The PDK used here is IHP SG13G2 with a modified .lib file: the timing, capacitance and power values were changed, while the .lef, .gds and wire RC files are unchanged. All results below are for the modified .lib, and differ from what the original PDK gives.

File: src/rtl/cr16_fib_gen.sv
// Fibonacci expectation generator: holds the pair (e_i, e_i+1), wraps at DATA_WIDTH.
module cr16_fib_gen #(
    parameter int DATA_WIDTH = 16
) (
    input  logic                  clk,
    input  logic                  rst_n,
    input  logic                  load,
    input  logic                  step,
    output logic [DATA_WIDTH-1:0] e
);

    logic [DATA_WIDTH-1:0] cur;
    logic [DATA_WIDTH-1:0] nxt;

    // Reload to (1,1) on reset/load, otherwise advance one term per step.
    always_ff @(posedge clk or negedge rst_n) begin
        if (!rst_n) begin
            cur <= DATA_WIDTH'(1);
            nxt <= DATA_WIDTH'(1);
        end else if (load) begin
            cur <= DATA_WIDTH'(1);
            nxt <= DATA_WIDTH'(1);
        end else if (step) begin
            cur <= nxt;
            nxt <= cur + nxt;
        end
    end

    assign e = cur;

endmodule

File: config.mk
export PLATFORM = ihp-sg13g2
export DESIGN_NAME = cr16_fib_gen
export DESIGN_NICKNAME = d
export VERILOG_FILES = /design/src/rtl/cr16_fib_gen.sv
export SDC_FILE = /design/constraint.sdc
export NUM_CORES = 1
export LEC_CHECK = 0
export ABC_AREA = 1
export BUFFER_PORTS_ARGS = -buffer_cell sg13g2_buf_2
export CELL_PAD_IN_SITES_DETAIL_PLACEMENT = 1
export CELL_PAD_IN_SITES_GLOBAL_PLACEMENT = 1
export CORE_ASPECT_RATIO = 1.4
export CORE_UTILIZATION = 46
export DETAILED_ROUTE_END_ITERATION = 6
export HOLD_SLACK_MARGIN = 0.05
export LIB_FILES = /design/modified/sg13g2_stdcell_typ_1p20V_25C.lib
export PLACE_DENSITY_LB_ADDON = 0.1
export SYNTH_ARGS = -nofsm -noshare
export SYNTH_HDL_FRONTEND = slang
export SYNTH_SLANG_ARGS = --single-unit
File: constraint.sdc
create_clock -name clk -period 1.6 [get_ports clk]
set_input_delay 0.32 -clock clk [delete_from_list [all_inputs] [get_ports clk]]
set_output_delay 0.32 -clock clk [all_outputs]
set_load 0.1 [all_outputs]
File: ihp-sg13g2_excerpts/config.mk
# Some lines of ihp-sg13g2/config.mk
# The design's config.mk overrides what is set with ?=.
export DONT_USE_CELLS += \
sg13g2_lgcp_1 \
sg13g2_sighold \
sg13g2_slgcp_1 \
sg13g2_dfrbp_2
export IO_PLACER_V ?= Metal2
export IO_PLACER_H ?= Metal3
export CORE_MARGIN ?= 17.5
export PLACE_DENSITY ?= 0.65
export MIN_ROUTING_LAYER    ?= Metal2
export MAX_ROUTING_LAYER    ?= Metal5
File: ihp-sg13g2_excerpts/tech.lef
# Some lines of ihp-sg13g2/lef/sg13g2_tech.lef
LAYER Metal2
  TYPE ROUTING ;
  DIRECTION VERTICAL ;
  PITCH 0.48 ;
  WIDTH 0.20 ;
END Metal2
LAYER Metal3
  TYPE ROUTING ;
  DIRECTION HORIZONTAL ;
  PITCH 0.42 ;
  WIDTH 0.20 ;
END Metal3
LAYER Metal4
  TYPE ROUTING ;
  DIRECTION VERTICAL ;
  PITCH 0.48 ;
  WIDTH 0.20 ;
END Metal4
LAYER Metal5
  TYPE ROUTING ;
  DIRECTION HORIZONTAL ;
  PITCH 0.42 ;
  WIDTH 0.20 ;
END Metal5
# Some lines of ihp-sg13g2/lef/sg13g2_stdcell.lef
SITE CoreSite
  CLASS CORE ;
  SIZE 0.48 BY 3.78 ;
END CoreSite
File: ihp-sg13g2_excerpts/setRC.tcl
# Some lines of ihp-sg13g2/setRC.tcl
# kohm/um and pF/um, for estimates until the routed wires are extracted.
set_layer_rc -layer Metal2 -resistance 2.53519E-03 -capacitance 1.69121E-04
set_layer_rc -layer Metal3 -resistance 1.54329E-03 -capacitance 1.82832E-04
set_layer_rc -layer Metal4 -resistance 6.31424E-04 -capacitance 1.66454E-04
set_layer_rc -layer Metal5 -resistance 6.84051E-04 -capacitance 8.57431E-05
set_wire_rc -signal -resistance 2.07259E-03 -capacitance 1.73072E-04
set_wire_rc -clock -resistance 2.48603E-03 -capacitance 1.44812E-04
File: ihp-sg13g2_excerpts/modified/cells.lib
/* modified .lib: these are not the original PDK's values */
/* An excerpt, not the whole library; the values are the modified ones that the flow read. Cells:
   for some kinds of gate, the type with the most total area after synthesis (run 1). It also covers
   part of the worst setup path after synthesis (run 1). Some of that path's arcs have their delay
   table, with only the index points near the path's slews and loads. Where several tables fit an
   arc's edges, the slowest sets its delay; tables that set no delay on this path are left out.
   Further tables are examples, with their first few index points only. Other cells, attributes and
   tables are omitted. */
/* /design/modified/sg13g2_stdcell_typ_1p20V_25C.lib (modified) */
library (sg13g2_stdcell_typ_1p20V_25C) {
  delay_model : table_lookup;
  capacitive_load_unit (1,pf);
  leakage_power_unit : "1pW";
  time_unit : "1ns";
  voltage_unit : "1V";
  nom_voltage : 1.2;
  power_lut_template (POWER_7x7ds1) {
    variable_1 : input_transition_time;
    variable_2 : total_output_net_capacitance;
  }
  lu_table_template (TIMING_DELAY_7x7ds1) {
    variable_1 : input_net_transition;
    variable_2 : total_output_net_capacitance;
  }
  power_lut_template (passive_POWER_7x1ds1) {
    variable_1 : input_transition_time;
  }
  cell (sg13g2_a21oi_2) {
    area : 14.5152;
    cell_leakage_power : 238.104;
    pin (Y) {
      direction : "output";
      function : "!((A1*A2)+B1)";
      max_capacitance : 0.6;
      timing () {
        related_pin : "A1";
        timing_sense : negative_unate;
        timing_type : combinational;
        cell_rise (TIMING_DELAY_7x7ds1) {
          index_1 ("0.0186, 0.0966");
          index_2 ("0.001, 0.0468");
          values ( \
            "0.0379934, 0.158883", \
            "0.0598951, 0.187695" \
          );
        }
      }
    }
    pin (A1) {
      direction : "input";
      capacitance : 0.00546426;
    }
    pin (A2) {
      direction : "input";
      capacitance : 0.00571546;
    }
    pin (B1) {
      direction : "input";
      capacitance : 0.0053017;
    }
  }
  cell (sg13g2_and3_1) {
    area : 12.7008;
    cell_leakage_power : 146.662;
    pin (X) {
      direction : "output";
      function : "(A*B*C)";
      max_capacitance : 0.3;
      timing () {
        related_pin : "A";
        timing_sense : positive_unate;
        timing_type : combinational;
        cell_rise (TIMING_DELAY_7x7ds1) {
          index_1 ("0.0186, 0.0966");
          index_2 ("0.001, 0.0234");
          values ( \
            "0.0863044, 0.158888", \
            "0.116832, 0.189905" \
          );
        }
      }
    }
    pin (A) {
      direction : "input";
      capacitance : 0.00202858;
    }
    pin (B) {
      direction : "input";
      capacitance : 0.00201153;
    }
    pin (C) {
      direction : "input";
      capacitance : 0.00201798;
    }
  }
  cell (sg13g2_buf_1) {
    area : 7.2576;
    cell_leakage_power : 78.3251;
    pin (X) {
      direction : "output";
      function : "A";
      max_capacitance : 0.3;
      timing () {
        related_pin : "A";
        timing_sense : positive_unate;
        timing_type : combinational;
        cell_rise (TIMING_DELAY_7x7ds1) {
          index_1 ("0.0186, 0.0966");
          index_2 ("0.001, 0.0234, 0.039");
          values ( \
            "0.0402577, 0.0934052, 0.128702", \
            "0.0672092, 0.120875, 0.156229" \
          );
        }
      }
    }
    pin (A) {
      direction : "input";
      capacitance : 0.00178808;
    }
  }
  cell (sg13g2_dfrbpq_1) {
    area : 48.9888;
    cell_leakage_power : 321.625;
    pin (Q) {
      direction : "output";
      function : "IQ";
      max_capacitance : 0.3;
      timing () {
        related_pin : "CLK";
        timing_sense : non_unate;
        timing_type : rising_edge;
        cell_rise (TIMING_DELAY_7x7ds1) {
          index_1 ("0.0186, 0.0966");
          index_2 ("0.108, 0.18, 0.3");
          values ( \
            "0.611421, 0.878318, 1.32294", \
            "0.662318, 0.929385, 1.37488" \
          );
        }
      }
    }
    pin (CLK) {
      direction : "input";
      capacitance : 0.00232653;
      internal_power () {
        rise_power (passive_POWER_7x1ds1) {
          index_1 ("0.0186, 0.0966");
          values ( \
            "0.0121515, 0.0117266" \
          );
        }
      }
    }
    pin (D) {
      direction : "input";
      capacitance : 0.00119248;
    }
    pin (RESET_B) {
      direction : "input";
      capacitance : 0.00427279;
    }
    ff (IQ,IQN) {
      clear : "RESET_B'";
      clocked_on : "CLK";
      next_state : "D";
    }
  }
  cell (sg13g2_inv_1) {
    area : 5.4432;
    cell_leakage_power : 63.0032;
    pin (Y) {
      direction : "output";
      function : "!(A)";
      max_capacitance : 0.3;
      timing () {
        related_pin : "A";
        timing_sense : negative_unate;
        timing_type : combinational;
        cell_fall (TIMING_DELAY_7x7ds1) {
          index_1 ("0.0186, 0.0966, 0.174");
          index_2 ("0.001, 0.0234, 0.039");
          values ( \
            "0.014714, 0.0533897, 0.0788899", \
            "0.0293663, 0.087209, 0.115057", \
            "0.037301, 0.112402, 0.145167" \
          );
        }
      }
    }
    pin (A) {
      direction : "input";
      capacitance : 0.00329757;
    }
  }
  cell (sg13g2_nand2_1) {
    area : 7.2576;
    cell_leakage_power : 65.8089;
    pin (Y) {
      direction : "output";
      function : "!(A*B)";
      max_capacitance : 0.3;
      timing () {
        related_pin : "A";
        timing_sense : negative_unate;
        timing_type : combinational;
        cell_fall (TIMING_DELAY_7x7ds1) {
          index_1 ("0.0186, 0.0966");
          index_2 ("0.001, 0.0234");
          values ( \
            "0.0307523, 0.126625", \
            "0.0539898, 0.168911" \
          );
        }
      }
      internal_power () {
        related_pin : "B";
        rise_power (POWER_7x7ds1) {
          index_1 ("0.0186, 0.0966");
          index_2 ("0.001, 0.0234");
          values ( \
            "0.00255114, 0.0027441", \
            "0.00235163, 0.00256606" \
          );
        }
      }
    }
    pin (A) {
      direction : "input";
      capacitance : 0.00294365;
    }
    pin (B) {
      direction : "input";
      capacitance : 0.00303768;
    }
  }
  cell (sg13g2_nor2b_2) {
    area : 12.7008;
    cell_leakage_power : 113.896;
    pin (Y) {
      direction : "output";
      function : "!(A+!B_N)";
      max_capacitance : 0.6;
      timing () {
        related_pin : "A";
        timing_sense : negative_unate;
        timing_type : combinational;
        cell_fall (TIMING_DELAY_7x7ds1) {
          index_1 ("0.0186, 0.0966");
          index_2 ("0.001, 0.0468, 0.078");
          values ( \
            "0.0198517, 0.0754498, 0.111168", \
            "0.0389025, 0.121188, 0.159812" \
          );
        }
      }
    }
    pin (A) {
      direction : "input";
      capacitance : 0.00499105;
    }
    pin (B_N) {
      direction : "input";
      capacitance : 0.00235881;
    }
  }
  cell (sg13g2_o21ai_1) {
    area : 9.072;
    cell_leakage_power : 141.837;
    pin (Y) {
      direction : "output";
      function : "!((A1+A2)*B1)";
      max_capacitance : 0.3;
      timing () {
        related_pin : "A1";
        timing_sense : negative_unate;
        timing_type : combinational;
        cell_rise (TIMING_DELAY_7x7ds1) {
          index_1 ("0.0186, 0.0966, 0.174");
          index_2 ("0.001, 0.0234, 0.039");
          values ( \
            "0.0641678, 0.214682, 0.317745", \
            "0.0915344, 0.245791, 0.349125", \
            "0.109329, 0.272414, 0.376127" \
          );
        }
      }
      internal_power () {
        related_pin : "B1";
        rise_power (POWER_7x7ds1) {
          index_1 ("0.0186, 0.0966, 0.174");
          index_2 ("0.001, 0.0234, 0.039");
          values ( \
            "0.00189875, 0.00247455, 0.002466", \
            "0.0017268, 0.00220992, 0.00225361", \
            "0.00189305, 0.00204774, 0.00220062" \
          );
        }
      }
    }
    pin (A1) {
      direction : "input";
      capacitance : 0.00411329;
    }
    pin (A2) {
      direction : "input";
      capacitance : 0.00407553;
    }
    pin (B1) {
      direction : "input";
      capacitance : 0.00391575;
    }
  }
  cell (sg13g2_xnor2_1) {
    area : 14.5152;
    cell_leakage_power : 216.191;
    pin (Y) {
      direction : "output";
      function : "!(A^B)";
      max_capacitance : 0.3;
      timing () {
        related_pin : "B";
        timing_sense : positive_unate;
        timing_type : combinational;
        when : "A";
        cell_rise (TIMING_DELAY_7x7ds1) {
          index_1 ("0.0186, 0.0966");
          index_2 ("0.001, 0.0234, 0.039");
          values ( \
            "0.0633069, 0.125453, 0.165265", \
            "0.0933078, 0.156856, 0.197037" \
          );
        }
      }
    }
    pin (A) {
      direction : "input";
      capacitance : 0.00500339;
    }
    pin (B) {
      direction : "input";
      capacitance : 0.0045286;
    }
  }
}
Results with the modified .lib:
Use of the excerpt's cells after synthesis (run 1) --
Cells by type:
- dfrbpq_1 | count 32, area of all instances 1567.6 um^2
- nand2_1 | count 44, area of all instances 319.3 um^2
- o21ai_1 | count 31, area of all instances 281.2 um^2
- inv_1 | count 39, area of all instances 212.3 um^2
- nor2b_2 | count 16, area of all instances 203.2 um^2
- a21oi_2 | count 6, area of all instances 87.1 um^2
- xnor2_1 | count 5, area of all instances 72.6 um^2
- buf_1 | count 5, area of all instances 36.3 um^2
- and3_1 | count 1, area of all instances 12.7 um^2
- types not in the excerpt (13) | count 65, area of all instances 622.3 um^2
- all cells | count 244, area of all instances 3414.7 um^2

Worst setup path after synthesis (run 1), arc by arc --
No wires, ideal clock.
Launch: path type flip-flop to flip-flop, launch clock arrival 0.0000 ns
Arc by arc:
- dfrbpq_1 | arc CLK to Q, edge in and out rise to rise, slew at the input 0.0000 ns, output load 0.1113 pF, cell delay 0.6116 ns
- xor2_1 | arc A to X, edge in and out rise to rise, slew at the input 0.6105 ns, output load 0.0047 pF, cell delay 0.2230 ns
- nor2b_2 | arc B_N to Y, edge in and out rise to rise, slew at the input 0.1215 ns, output load 0.0074 pF, cell delay 0.1423 ns
- nor2b_2 | arc A to Y, edge in and out rise to fall, slew at the input 0.0520 ns, output load 0.0078 pF, cell delay 0.0380 ns
- nor2b_2 | arc A to Y, edge in and out fall to rise, slew at the input 0.0318 ns, output load 0.0074 pF, cell delay 0.0531 ns
- nor2b_2 | arc A to Y, edge in and out rise to fall, slew at the input 0.0505 ns, output load 0.0117 pF, cell delay 0.0432 ns
- nor2b_2 | arc A to Y, edge in and out fall to rise, slew at the input 0.0374 ns, output load 0.0078 pF, cell delay 0.0558 ns
- nor2_1 | arc B to Y, edge in and out rise to fall, slew at the input 0.0525 ns, output load 0.0048 pF, cell delay 0.0414 ns
- nor2_2 | arc B to Y, edge in and out fall to rise, slew at the input 0.0313 ns, output load 0.0125 pF, cell delay 0.0699 ns
- a21oi_2 | arc A1 to Y, edge in and out rise to fall, slew at the input 0.0775 ns, output load 0.0048 pF, cell delay 0.0587 ns
- nor2_2 | arc B to Y, edge in and out fall to rise, slew at the input 0.0393 ns, output load 0.0125 pF, cell delay 0.0727 ns
- a21oi_2 | arc A1 to Y, edge in and out rise to fall, slew at the input 0.0774 ns, output load 0.0048 pF, cell delay 0.0587 ns
- nor2_2 | arc B to Y, edge in and out fall to rise, slew at the input 0.0434 ns, output load 0.0101 pF, cell delay 0.0662 ns
- a21oi_2 | arc A1 to Y, edge in and out rise to fall, slew at the input 0.0680 ns, output load 0.0077 pF, cell delay 0.0616 ns
- nor2_2 | arc B to Y, edge in and out fall to rise, slew at the input 0.0447 ns, output load 0.0034 pF, cell delay 0.0451 ns
- inv_1 | arc A to Y, edge in and out rise to fall, slew at the input 0.0366 ns, output load 0.0084 pF, cell delay 0.0324 ns
- a21oi_2 | arc A1 to Y, edge in and out fall to rise, slew at the input 0.0260 ns, output load 0.0046 pF, cell delay 0.0495 ns
- xnor2_1 | arc B to Y, edge in and out rise to rise, slew at the input 0.0551 ns, output load 0.0030 pF, cell delay 0.0829 ns
- nand2_1 | arc A to Y, edge in and out rise to fall, slew at the input 0.0609 ns, output load 0.0029 pF, cell delay 0.0524 ns
- nand2_1 | arc A to Y, edge in and out fall to rise, slew at the input 0.0379 ns, output load 0.0012 pF, cell delay 0.0291 ns
At the end point: arrival time 1.8876 ns, data required time 1.4425 ns, setup slack -0.4451 ns

Results with the modified .lib:
==> results of run 1 <==
repair_timing:
action                                 CTS  global route
setup buffers                           40            10
pin swaps                                2             2
resized for setup                        1             8
setup endpoints to repair                2             9
endpoints found under the hold margin    0             0
report_power, final:
group / internal (mW) / total [mW] / switching [mW]
logic: 0.0450 / 0.128 / 0.0832
registers: 1.21 / 1.22 / 0.00526
clock network: 0.191 / 0.378 / 0.186
flip-flops by register name, summed over array words and instances (netlist names):
register,count
nxt,16
e,16
final timing paths:
| check | to | slack, ps | cells past startpoint |
|---|---|---|---|
| worst min register to register | e[15] | 380 | 2 |
| worst max register to register | nxt[15] | -140 | 22 |
| min in group asynchronous | nxt[3] | 390 | 1 |
| worst max-delay path | nxt[15] | -140 | 22 |
| worst min-delay path | nxt[0] | 330 | 2 |
| max in group asynchronous | e[13] | 950 | 2 |
area by class of cell:
class / count / area, sq um
flip-flops and latches: 32 / 1580
clock buffers: 16 / 181
repair buffers: 68 / 550
inverters: 39 / 214
multi-input cells: 167 / 1590
fillers: 520 / 3010
worst max-delay path, stage by stage (launching register included):
cell	delay [ps]
dfrbpq_1	250
xor2_1	130
buf_1	70
nor2b_2	110
nor2b_2	50
nor2b_2	70
nor2b_2	50
nor2b_2	70
nor2b_2	50
nor2b_2	60
nor2b_2	40
nor2b_2	60
a21oi_2	60
nor2b_2	50
nor2b_2	40
nor2b_2	60
nor2b_2	40
nor2b_2	60
nor2b_2	40
nor2b_2	50
xnor2_1	80
nand2_1	60
nand2_1	30
placed cells by master, fill, tap and decap left out, types with 4 or more instances in the layout:
| cell | synthesis | routed |
|---|---|---|
| nand2_1 | 44 | 44 |
| nand3b_1 | 5 | 5 |
| nor2b_1 | 5 | 5 |
| xor2_1 | 4 | 4 |
| buf_1 | 5 | 52 |
| nand3_1 | 5 | 5 |
| nor2b_2 | 16 | 16 |
| o21ai_1 | 31 | 31 |
| nand2b_1 | 7 | 7 |
| buf_4 | 0 | 9 |
| dfrbpq_2 | 0 | 5 |
| nor2_2 | 5 | 6 |
| inv_1 | 39 | 38 |
| nor2_1 | 16 | 15 |
| a21oi_2 | 6 | 6 |
| xnor2_1 | 5 | 5 |
| a21oi_1 | 9 | 9 |
| buf_2 | 1 | 22 |
| dfrbpq_1 | 32 | 27 |
metal layers:
layer,global-route usage [%],vias up
Metal2,21.1,794
Metal3,10.9,33
Metal5,0,-
Metal1,-,936
Metal4,0.430,0
per-stage QoR:
stage               hold WS [ps]  setup TNS [ps]
floorplan                    355            -483
global placement             370           -6.30
detailed placement           378           -57.4
CTS                          325           -8.70
global route                 325           -1180
finish                       325            -382
kinds of logic (layout without fill, tap and decap cells):
family	count (synthesis)	count (layout)
compound gates	49	49
flops	32	32
buf+inv	45	123
simple gates	109	109
xor+xnor	9	9
==> out/qor.yml, run 1 <==
hold_violations: 0
fin_ws_ps: -143
slew_headroom_pct: 92.9
yosys_warnings: 1
stdcell_count: 322
pwr_density_cell_nw_per_um2: 418
netlist.area_leader.share_pct: 45.9
crit_type: "flop to flop"
taps: 0
finalSetupViolCount: 4
grt_pass1_vias: 1924
synth_cell_types: 22
wl_metal4_um: 252
synthSimpleGateAreaFrac_pct: 28.4
die_w_um: 108
cp_max_fo: 2
critPathLaunch: "nxt[2]"
grt_pass1_wl_um: 12500
synth_comb_area_leader: "simple AND/OR/NAND/NOR gates"
wirelength_um: 7660
placed_area_sq_um: 3690
yosys-top-cells-area: "dfrbpq_1 (46%), nand2_1 (9.4%), o21ai_1 (8.2%), inv_1 (6.2%), nor2b_2 (6.0%)"
p_leak_nw: 118
timing.rr.start: "nxt[2]"
place_ws_ps: -57.4
cts_root_buffer: "buf_4"
hpwl_um: 5140
port_buffers: 19
end_kind: "flop"
area_growth_pct: 20.5
track_usage_pct: 7.89
drive_gt1_share_pct: 20.8
synth_nets: 248
synth-compound-area-share_pct: 14.3
numCtsBuffers: 9
final_cell_area_sq_um: 4120
timing.final.crit_share_pct: 109
ys_ff_latch: 32
synth_top_cell_by_area: "dfrbpq_1"
min-delay-start: "load"
worstMarginPinSlew_ps: 178
clock_path_buffers: 2
skew_ps: 6.61
power.total_mw: 1.72
ys.flop_type: "dfrbpq_1"
diodes: 0
violations: "negative setup slack"
synthMuxAreaShare_pct: 0
die_y_um: 137
dr.pass1.iters: 4
period_needed_ps: 1740
holdBufCountCts: 0
gp_congestion: 0.470
initial_core_util_pct: 47.9
wl_metal2_um: 4530
cts_max_level: 3
hp-class: "input port to flop"
antenna_found_initial: 0
ios: 20
timing.fmax_mhz: 574
insertion_delay_ps: 170
outcome: "finished, violations left"
metal3WireLength_um: 2880
crit_path_start_kind: "flop"
max-vdd-ir-drop_v: 0.0161
clk_pin_slew_ps: 30
fanout_violations: 0
die_area_sq_um: 14800
synth.most_common_cell: "nand2_1"
vias: 1763
cts.sinks: 32
cts_tree: "done"
utilization_pct: 57.8
wire_per_inst_um: 23.8
drtAntennaViolNets: 0
maxCapViolCount: 0
nets: 321
drtIter0Drc: 127
highest_layer: "Metal4"
synthTopCellsByCount: "nand2_1 (44), inv_1 (39), dfrbpq_1 (32)"
core_sq_um: 7120
drc_errors: 0
grt-ovfl-total: 0
syn_area_sq_um: 3410
ys_seq_area_share_pct: 45.9
cp.required_ps: 1610
grt_max_degree: 9
arrival_ps: 1750
place_inst: 277
num_rows: 26
rsz0062_at_grt: "true"
synth_cells: 244
drv_slew: 0
syn_avg_cell_area_sq_um: 14.0
viasPerCell: 5.48
synth-xor-area-share_pct: 3.83
(Power assumes the default switching activity.)
==> run 2: changes to the inputs <==
clock period = 1.88 ns   (was 1.6 ns; I/O delays follow)
Results with the modified .lib:
==> run 2 against run 1 <==
Against the previous run:
- the run now ends clean
- wire length shrank 16%
- power down 17%
- hold slack better by 43 ps
- sequential cell count is the same
- die area stayed put
- clock-buffer cell count down 2
- clock skew is essentially flat
- via count is 8.9% lower
- critical endpoint is now nxt[14]
==> out/qor.yml, run 2 (synthesis results as in run 1) <==
gp_congestion: 0.478
viasPerCell: 5.65
cp.required_ps: 1900
pwr_density_cell_nw_per_um2: 372
vias: 1606
numCtsBuffers: 9
die_w_um: 108
cts_root_buffer: "buf_4"
cp_max_fo: 4
fin_setup_tns_ps: 0
drv_slew: 0
seq_power_share_pct: 72.9
area_growth_pct: 11.8
whs_path_depth: 2
num_rows: 26
dr.pass1.iters: 4
worstMarginPinSlew_ps: 221
hold_path_end: "nxt[0]"
finalSetupViolCount: 0
r2r_end: "nxt[14]"
p_sw_mw: 0.216
die_y_um: 137
fillerInstances: 523
maxCapViolCount: 0
regToRegSetupSlack_ps: 180
initial_core_util_pct: 47.9
core_sq_um: 7120
antenna_found_initial: 0
timing.final.crit_share_pct: 90.2
crit_path_start_kind: "flop"
skew_ps: 6.68
hpwl_um: 4860
final_cell_mix: "nand2_1 (43), inv_1 (39), o21ai_1 (31)"
arrival_ps: 1710
path_delay_family: "simple AND/OR/NAND/NOR gates"
drc_errors: 0
end_kind: "flop"
ios: 20
clk_pin_slew_ps: 30
max-vdd-ir-drop_v: 0.00398
p_int_mw: 1.21
timing.fmax_mhz: 590
cts_tree: "done"
outcome: "completed"
clock_path_buffers: 2
grt_pass1_wl_um: 10400
timing.rr.start: "e[2]"
grt-ovfl-total: 0
wire_per_inst_um: 22.6
period_needed_ps: 1700
p_clk_share_pct: 21.7
track_usage_pct: 6.47
slowest_delay_ps: 270
worstRegToRegCells: 19
slew_headroom_pct: 91.2
power.total_mw: 1.42
insertion_delay_ps: 170
min-delay-start: "load"
utilization_pct: 53.6
hp-class: "input port to flop"
grt_pass1_vias: 1664
rsz0062_at_grt: "false"
drtAntennaViolNets: 0
port_buffers: 19
wirelength_um: 6420
p_leak_nw: 130
layout_commonest_cell: "nand2_1"
swShare_pct: 15.2
grt_max_degree: 9
place_inst: 268
drtIter0Drc: 83
p_comb_share_pct: 5.4
crit_top_cell: "nor2b_2"
worstPathCellList: "xor2_1, nor2b_2, nor2b_2, nor2b_2, nor2b_2, nor2b_2, nor2_1, nor2_2, a21oi_2, nor2_2, a21oi_2, nor2_2, a21oi_2, nor2_2, inv_1, a21oi_2, xnor2_1, nand2_1, nand2_1"
nets: 285
crit_type: "flop to flop"
diodes: 0
cts.sinks: 32
die_area_sq_um: 14800
hold_violations: 0
stdcell_count: 284
fanout_violations: 0
fin_ws_ps: 184
cp_slowest_cell: "dfrbpq_2"
taps: 0
drive_gt1_share_pct: 22.2
cts_max_level: 3
place_ws_ps: 176
path_buf_inv: 1
==> run 2: cell types whose count changed in the layout (fill, tap and decap cells not counted) <==
cell     previous run  this run
buf_1              52        17
buf_2              22        20
buf_8               1         0
inv_1              38        39
inv_2               1         0
nand2_1            44        43
nand2_2             1         2
nor2_1             15        16
nor2_2              6         5
==> run 2: layout make-up <==
class	instances	area, sq um	area share (%)
Clock buffer	14	167	4.37
Sequential cell	32	1580	41.3
Inverter	39	212	5.56
Multi-Input combinational cell	167	1590	41.7
Timing Repair Buffer	32	269	7.03
==> run 2: worst max path at each step <==
stage	depth (start not counted)	from	endpoint	slack (ps)
finish	19	e[2]	nxt[14]	180
global route	20	nxt[0]	nxt[14]	0.6
detailed placement	19	e[2]	nxt[14]	180
floorplan	19	e[2]	nxt[14]	80
global placement	19	e[2]	nxt[14]	210
CTS	20	nxt[0]	nxt[14]	150
==> run 2: what timing repair did <==
action,4_1_cts,5_1_grt
setup buffers,0,2
endpoints found under the setup margin,0,1
gates resized for setup,0,3
hold buffers,0,0
==> run 2: worst reg2reg max path: stages, from the launching register on <==
cell      delay [ps]
dfrbpq_2         270
xor2_1           110
nor2b_2          130
nor2b_2           50
nor2b_2           60
nor2b_2           50
nor2b_2           60
nor2_1            50
nor2_2            80
a21oi_2           60
nor2_2            80
a21oi_2           60
nor2_2            90
a21oi_2           80
nor2_2            50
inv_1             40
a21oi_2           60
xnor2_1           80
nand2_1           60
nand2_1           30
==> run 2: per-stage QoR <==
| step | cell area [sq um] | hold WS (ps) |
|---|---|---|
| 5_1_grt | 3820 | 368 |
| 3_5_place_dp | 3630 | 376 |
| 3_3_place_gp | 3630 | 369 |
| 6_report | 3820 | 368 |
| 2_1_floorplan | 3420 | 355 |
| 4_1_cts | 3800 | 363 |
==> run 2: routing by layer <==
metal | up-vias | track usage, % | share of wire, % | wire length, um
Metal5 | - | 0 | 0 | 0
Metal4 | 0 | 0 | 1.9 | 124
Metal3 | 19 | 9.25 | 40 | 2570
Metal2 | 720 | 17.3 | 58 | 3730
Metal1 | 867 | - | - | -
==> run 2: power by group through the flow <==
stage / registers (mW) / logic, mW / clock network [mW]
floorplan: 1.05 / 0.0421 / 0
global placement: 1.04 / 0.0754 / 0
detailed placement: 1.04 / 0.0763 / 0
CTS: 1.03 / 0.0771 / 0.320
global route: 1.04 / 0.0859 / 0.350
finish: 1.04 / 0.0770 / 0.309
==> run 3: changes to the inputs <==
ABC_AREA = not set   (was 1)
ABC_CLOCK_PERIOD_IN_PS = 1880   (was not set)
CORE_UTILIZATION = 43   (was 46)
Results with the modified .lib:
==> run 3 against run 2 <==
Against the previous run:
- synthesized area rose by 10%
- via count increased by 7.4%
- largest cell class unchanged
- setup slack lost 140 ps
- sequential cell count is the same
- wire length increased by 6.7%
- non-clock buffer count up 17
- sequential share of layout area shrank 2.4 points
- die area grew 12%
- combinational power is 35% higher
- clock-buffer cell count is 1 lower
- largest power group unchanged
- utilization down 4.9 points
==> out/qor.yml, run 3 <==
pwr_density_cell_nw_per_um2: 357
track_usage_pct: 6.20
hold_violations: 0
area_growth_pct: 7.87
wire_per_inst_um: 22.8
crit_type: "flop to flop"
slowest_delay_ps: 250
dr.pass1.iters: 4
syn_area_sq_um: 3760
power.total_mw: 1.45
syn_avg_cell_area_sq_um: 14.9
numCtsBuffers: 9
skew_ps: 5.09
drc_errors: 0
min-delay-start: "load"
ys_seq_area_share_pct: 41.7
port_buffers: 19
rsz0062_at_grt: "true"
cts_tree: "done"
stdcell_count: 300
yosys_warnings: 1
wirelength_um: 6850
cts_max_level: 3
die_y_um: 146
num_rows: 28
period_needed_ps: 1840
die_area_sq_um: 16600
path_buf_inv: 0
synth_cells: 253
grt_pass1_wl_um: 11500
die_w_um: 114
ios: 20
path_delay_family: "compound AO/OA/AOI/OAI gates"
worstRegToRegCells: 11
fanout_violations: 0
max-vdd-ir-drop_v: 0.00348
cp.required_ps: 1890
place_inst: 285
regToRegSetupSlack_ps: 40
gp_congestion: 0.455
drv_slew: 0
finalSetupViolCount: 0
arrival_ps: 1850
worstMarginPinSlew_ps: 237
utilization_pct: 48.6
cts_root_buffer: "buf_4"
hpwl_um: 5200
core_sq_um: 8330
metal3WireLength_um: 2730
ys_ff_latch: 32
layout_commonest_cell: "nand2_1"
wl_metal4_um: 70
placed_area_sq_um: 3880
hold_path_end: "e[14]"
vias: 1725
synth_cell_types: 28
timing.fmax_mhz: 544
diodes: 0
viasPerCell: 5.75
cts.sinks: 32
drtIter0Drc: 91
end_kind: "flop"
clock_path_buffers: 2
grt_pass1_vias: 1892
crit_top_cell: "a221oi_1"
cp_max_fo: 3
timing.rr.start: "e[2]"
maxCapViolCount: 0
final_cell_mix: "nand2_1 (51), nor2_1 (36), buf_1 (33)"
hp-class: "input port to flop"
drive_gt1_share_pct: 13.0
r2r_end: "nxt[14]"
worstPathCellList: "or2_1, a21oi_1, a221oi_1, a221oi_1, o21ai_1, and4_2, a21oi_2, a221oi_1, or3_1, nand3_1, mux2_1"
slew_headroom_pct: 90.6
holdBufCountCts: 0
cp_slowest_cell: "dfrbpq_2"
yosys-top-cells-area: "dfrbpq_1 (42%), nand2_1 (9.9%), nor2_1 (7.0%), a21oi_1 (6.0%), xnor2_1 (5.8%)"
hold_ws_ps: 357
p_leak_nw: 169
clk_pin_slew_ps: 30
synth_nets: 257
synth_top_cell_by_area: "dfrbpq_1"
netlist.area_leader.share_pct: 41.7
ys.flop_type: "dfrbpq_1"
taps: 0
outcome: "completed"
grt-ovfl-total: 0
antenna_found_initial: 0
crit_path_start_kind: "flop"
wl_metal2_um: 4050
synth.most_common_cell: "nand2_1"
grt_max_degree: 9
initial_core_util_pct: 45.1
final_cell_area_sq_um: 4050
insertion_delay_ps: 170
drtAntennaViolNets: 0
timing.final.crit_share_pct: 97.8
synthTopCellsByCount: "nand2_1 (51), nor2_1 (36), dfrbpq_1 (32)"
whs_path_depth: 2
nets: 302
==> run 3: kinds of logic (layout without fill, tap and decap cells) <==
family	Yosys count	in the layout	synth area share [%]
XOR/XNOR	24	24	9.27
multiplexers	2	2	0.966
buffers and inverters	21	68	7.92
AND/OR/NAND/NOR	119	119	25.4
flip-flops	32	32	41.7
AO/OA/AOI/OAI	55	55	14.8
==> run 3: power breakdown <==
part | switching (mW) | internal [mW]
Combinational | 0.0737 | 0.0306
Clock | 0.150 | 0.149
Sequential | 0.00565 | 1.04
==> run 3: worst max path at each step <==
| stage | startpoint | endpoint | slack, ps | depth (start not counted) |
|---|---|---|---|---|
| 2_1_floorplan | e[3] | nxt[13] | -170 | 12 |
| 3_3_place_gp | e[1] | nxt[13] | 90 | 11 |
| 3_5_place_dp | nxt[2] | nxt[13] | 30 | 11 |
| 4_1_cts | nxt[2] | nxt[13] | 30 | 11 |
| 5_1_grt | e[2] | nxt[14] | -100 | 11 |
| 6_report | e[2] | nxt[14] | 40 | 11 |
==> run 3: layer usage <==
layer	global-route usage [%]	share of wire (%)
Metal5	0	0
Metal4	0	1.0
Metal3	8.73	40
Metal2	16.8	59
==> run 3: worst register-to-register path, stage delays in order (launching register included) <==
cell and delay (ps):
dfrbpq_2 250, or2_1 140, a21oi_1 80, a221oi_1 150
a221oi_1 90, o21ai_1 110, and4_2 200, a21oi_2 60
a221oi_1 190, or3_1 170, nand3_1 90, mux2_1 170
==> run 3: metrics by stage <==
stage,setup TNS [ps],setup WS (ps)
finish,0,42.1
global route,-223,-99.5
CTS,0,25.5
detailed placement,0,27.9
global placement,0,91.1
floorplan,-290,-171
==> run 3: cell type report <==
class	instances	area, sq um
clock buffer	13	160
fill	621	4280
sequential	32	1580
inverter	6	32.7
multi-input combinational	200	1890
timing repair buffer	49	392
==> run 3: what timing repair did <==
action                     CTS  global route
resized for setup            0             1
setup buffers                0             2
setup endpoints to repair    0             4
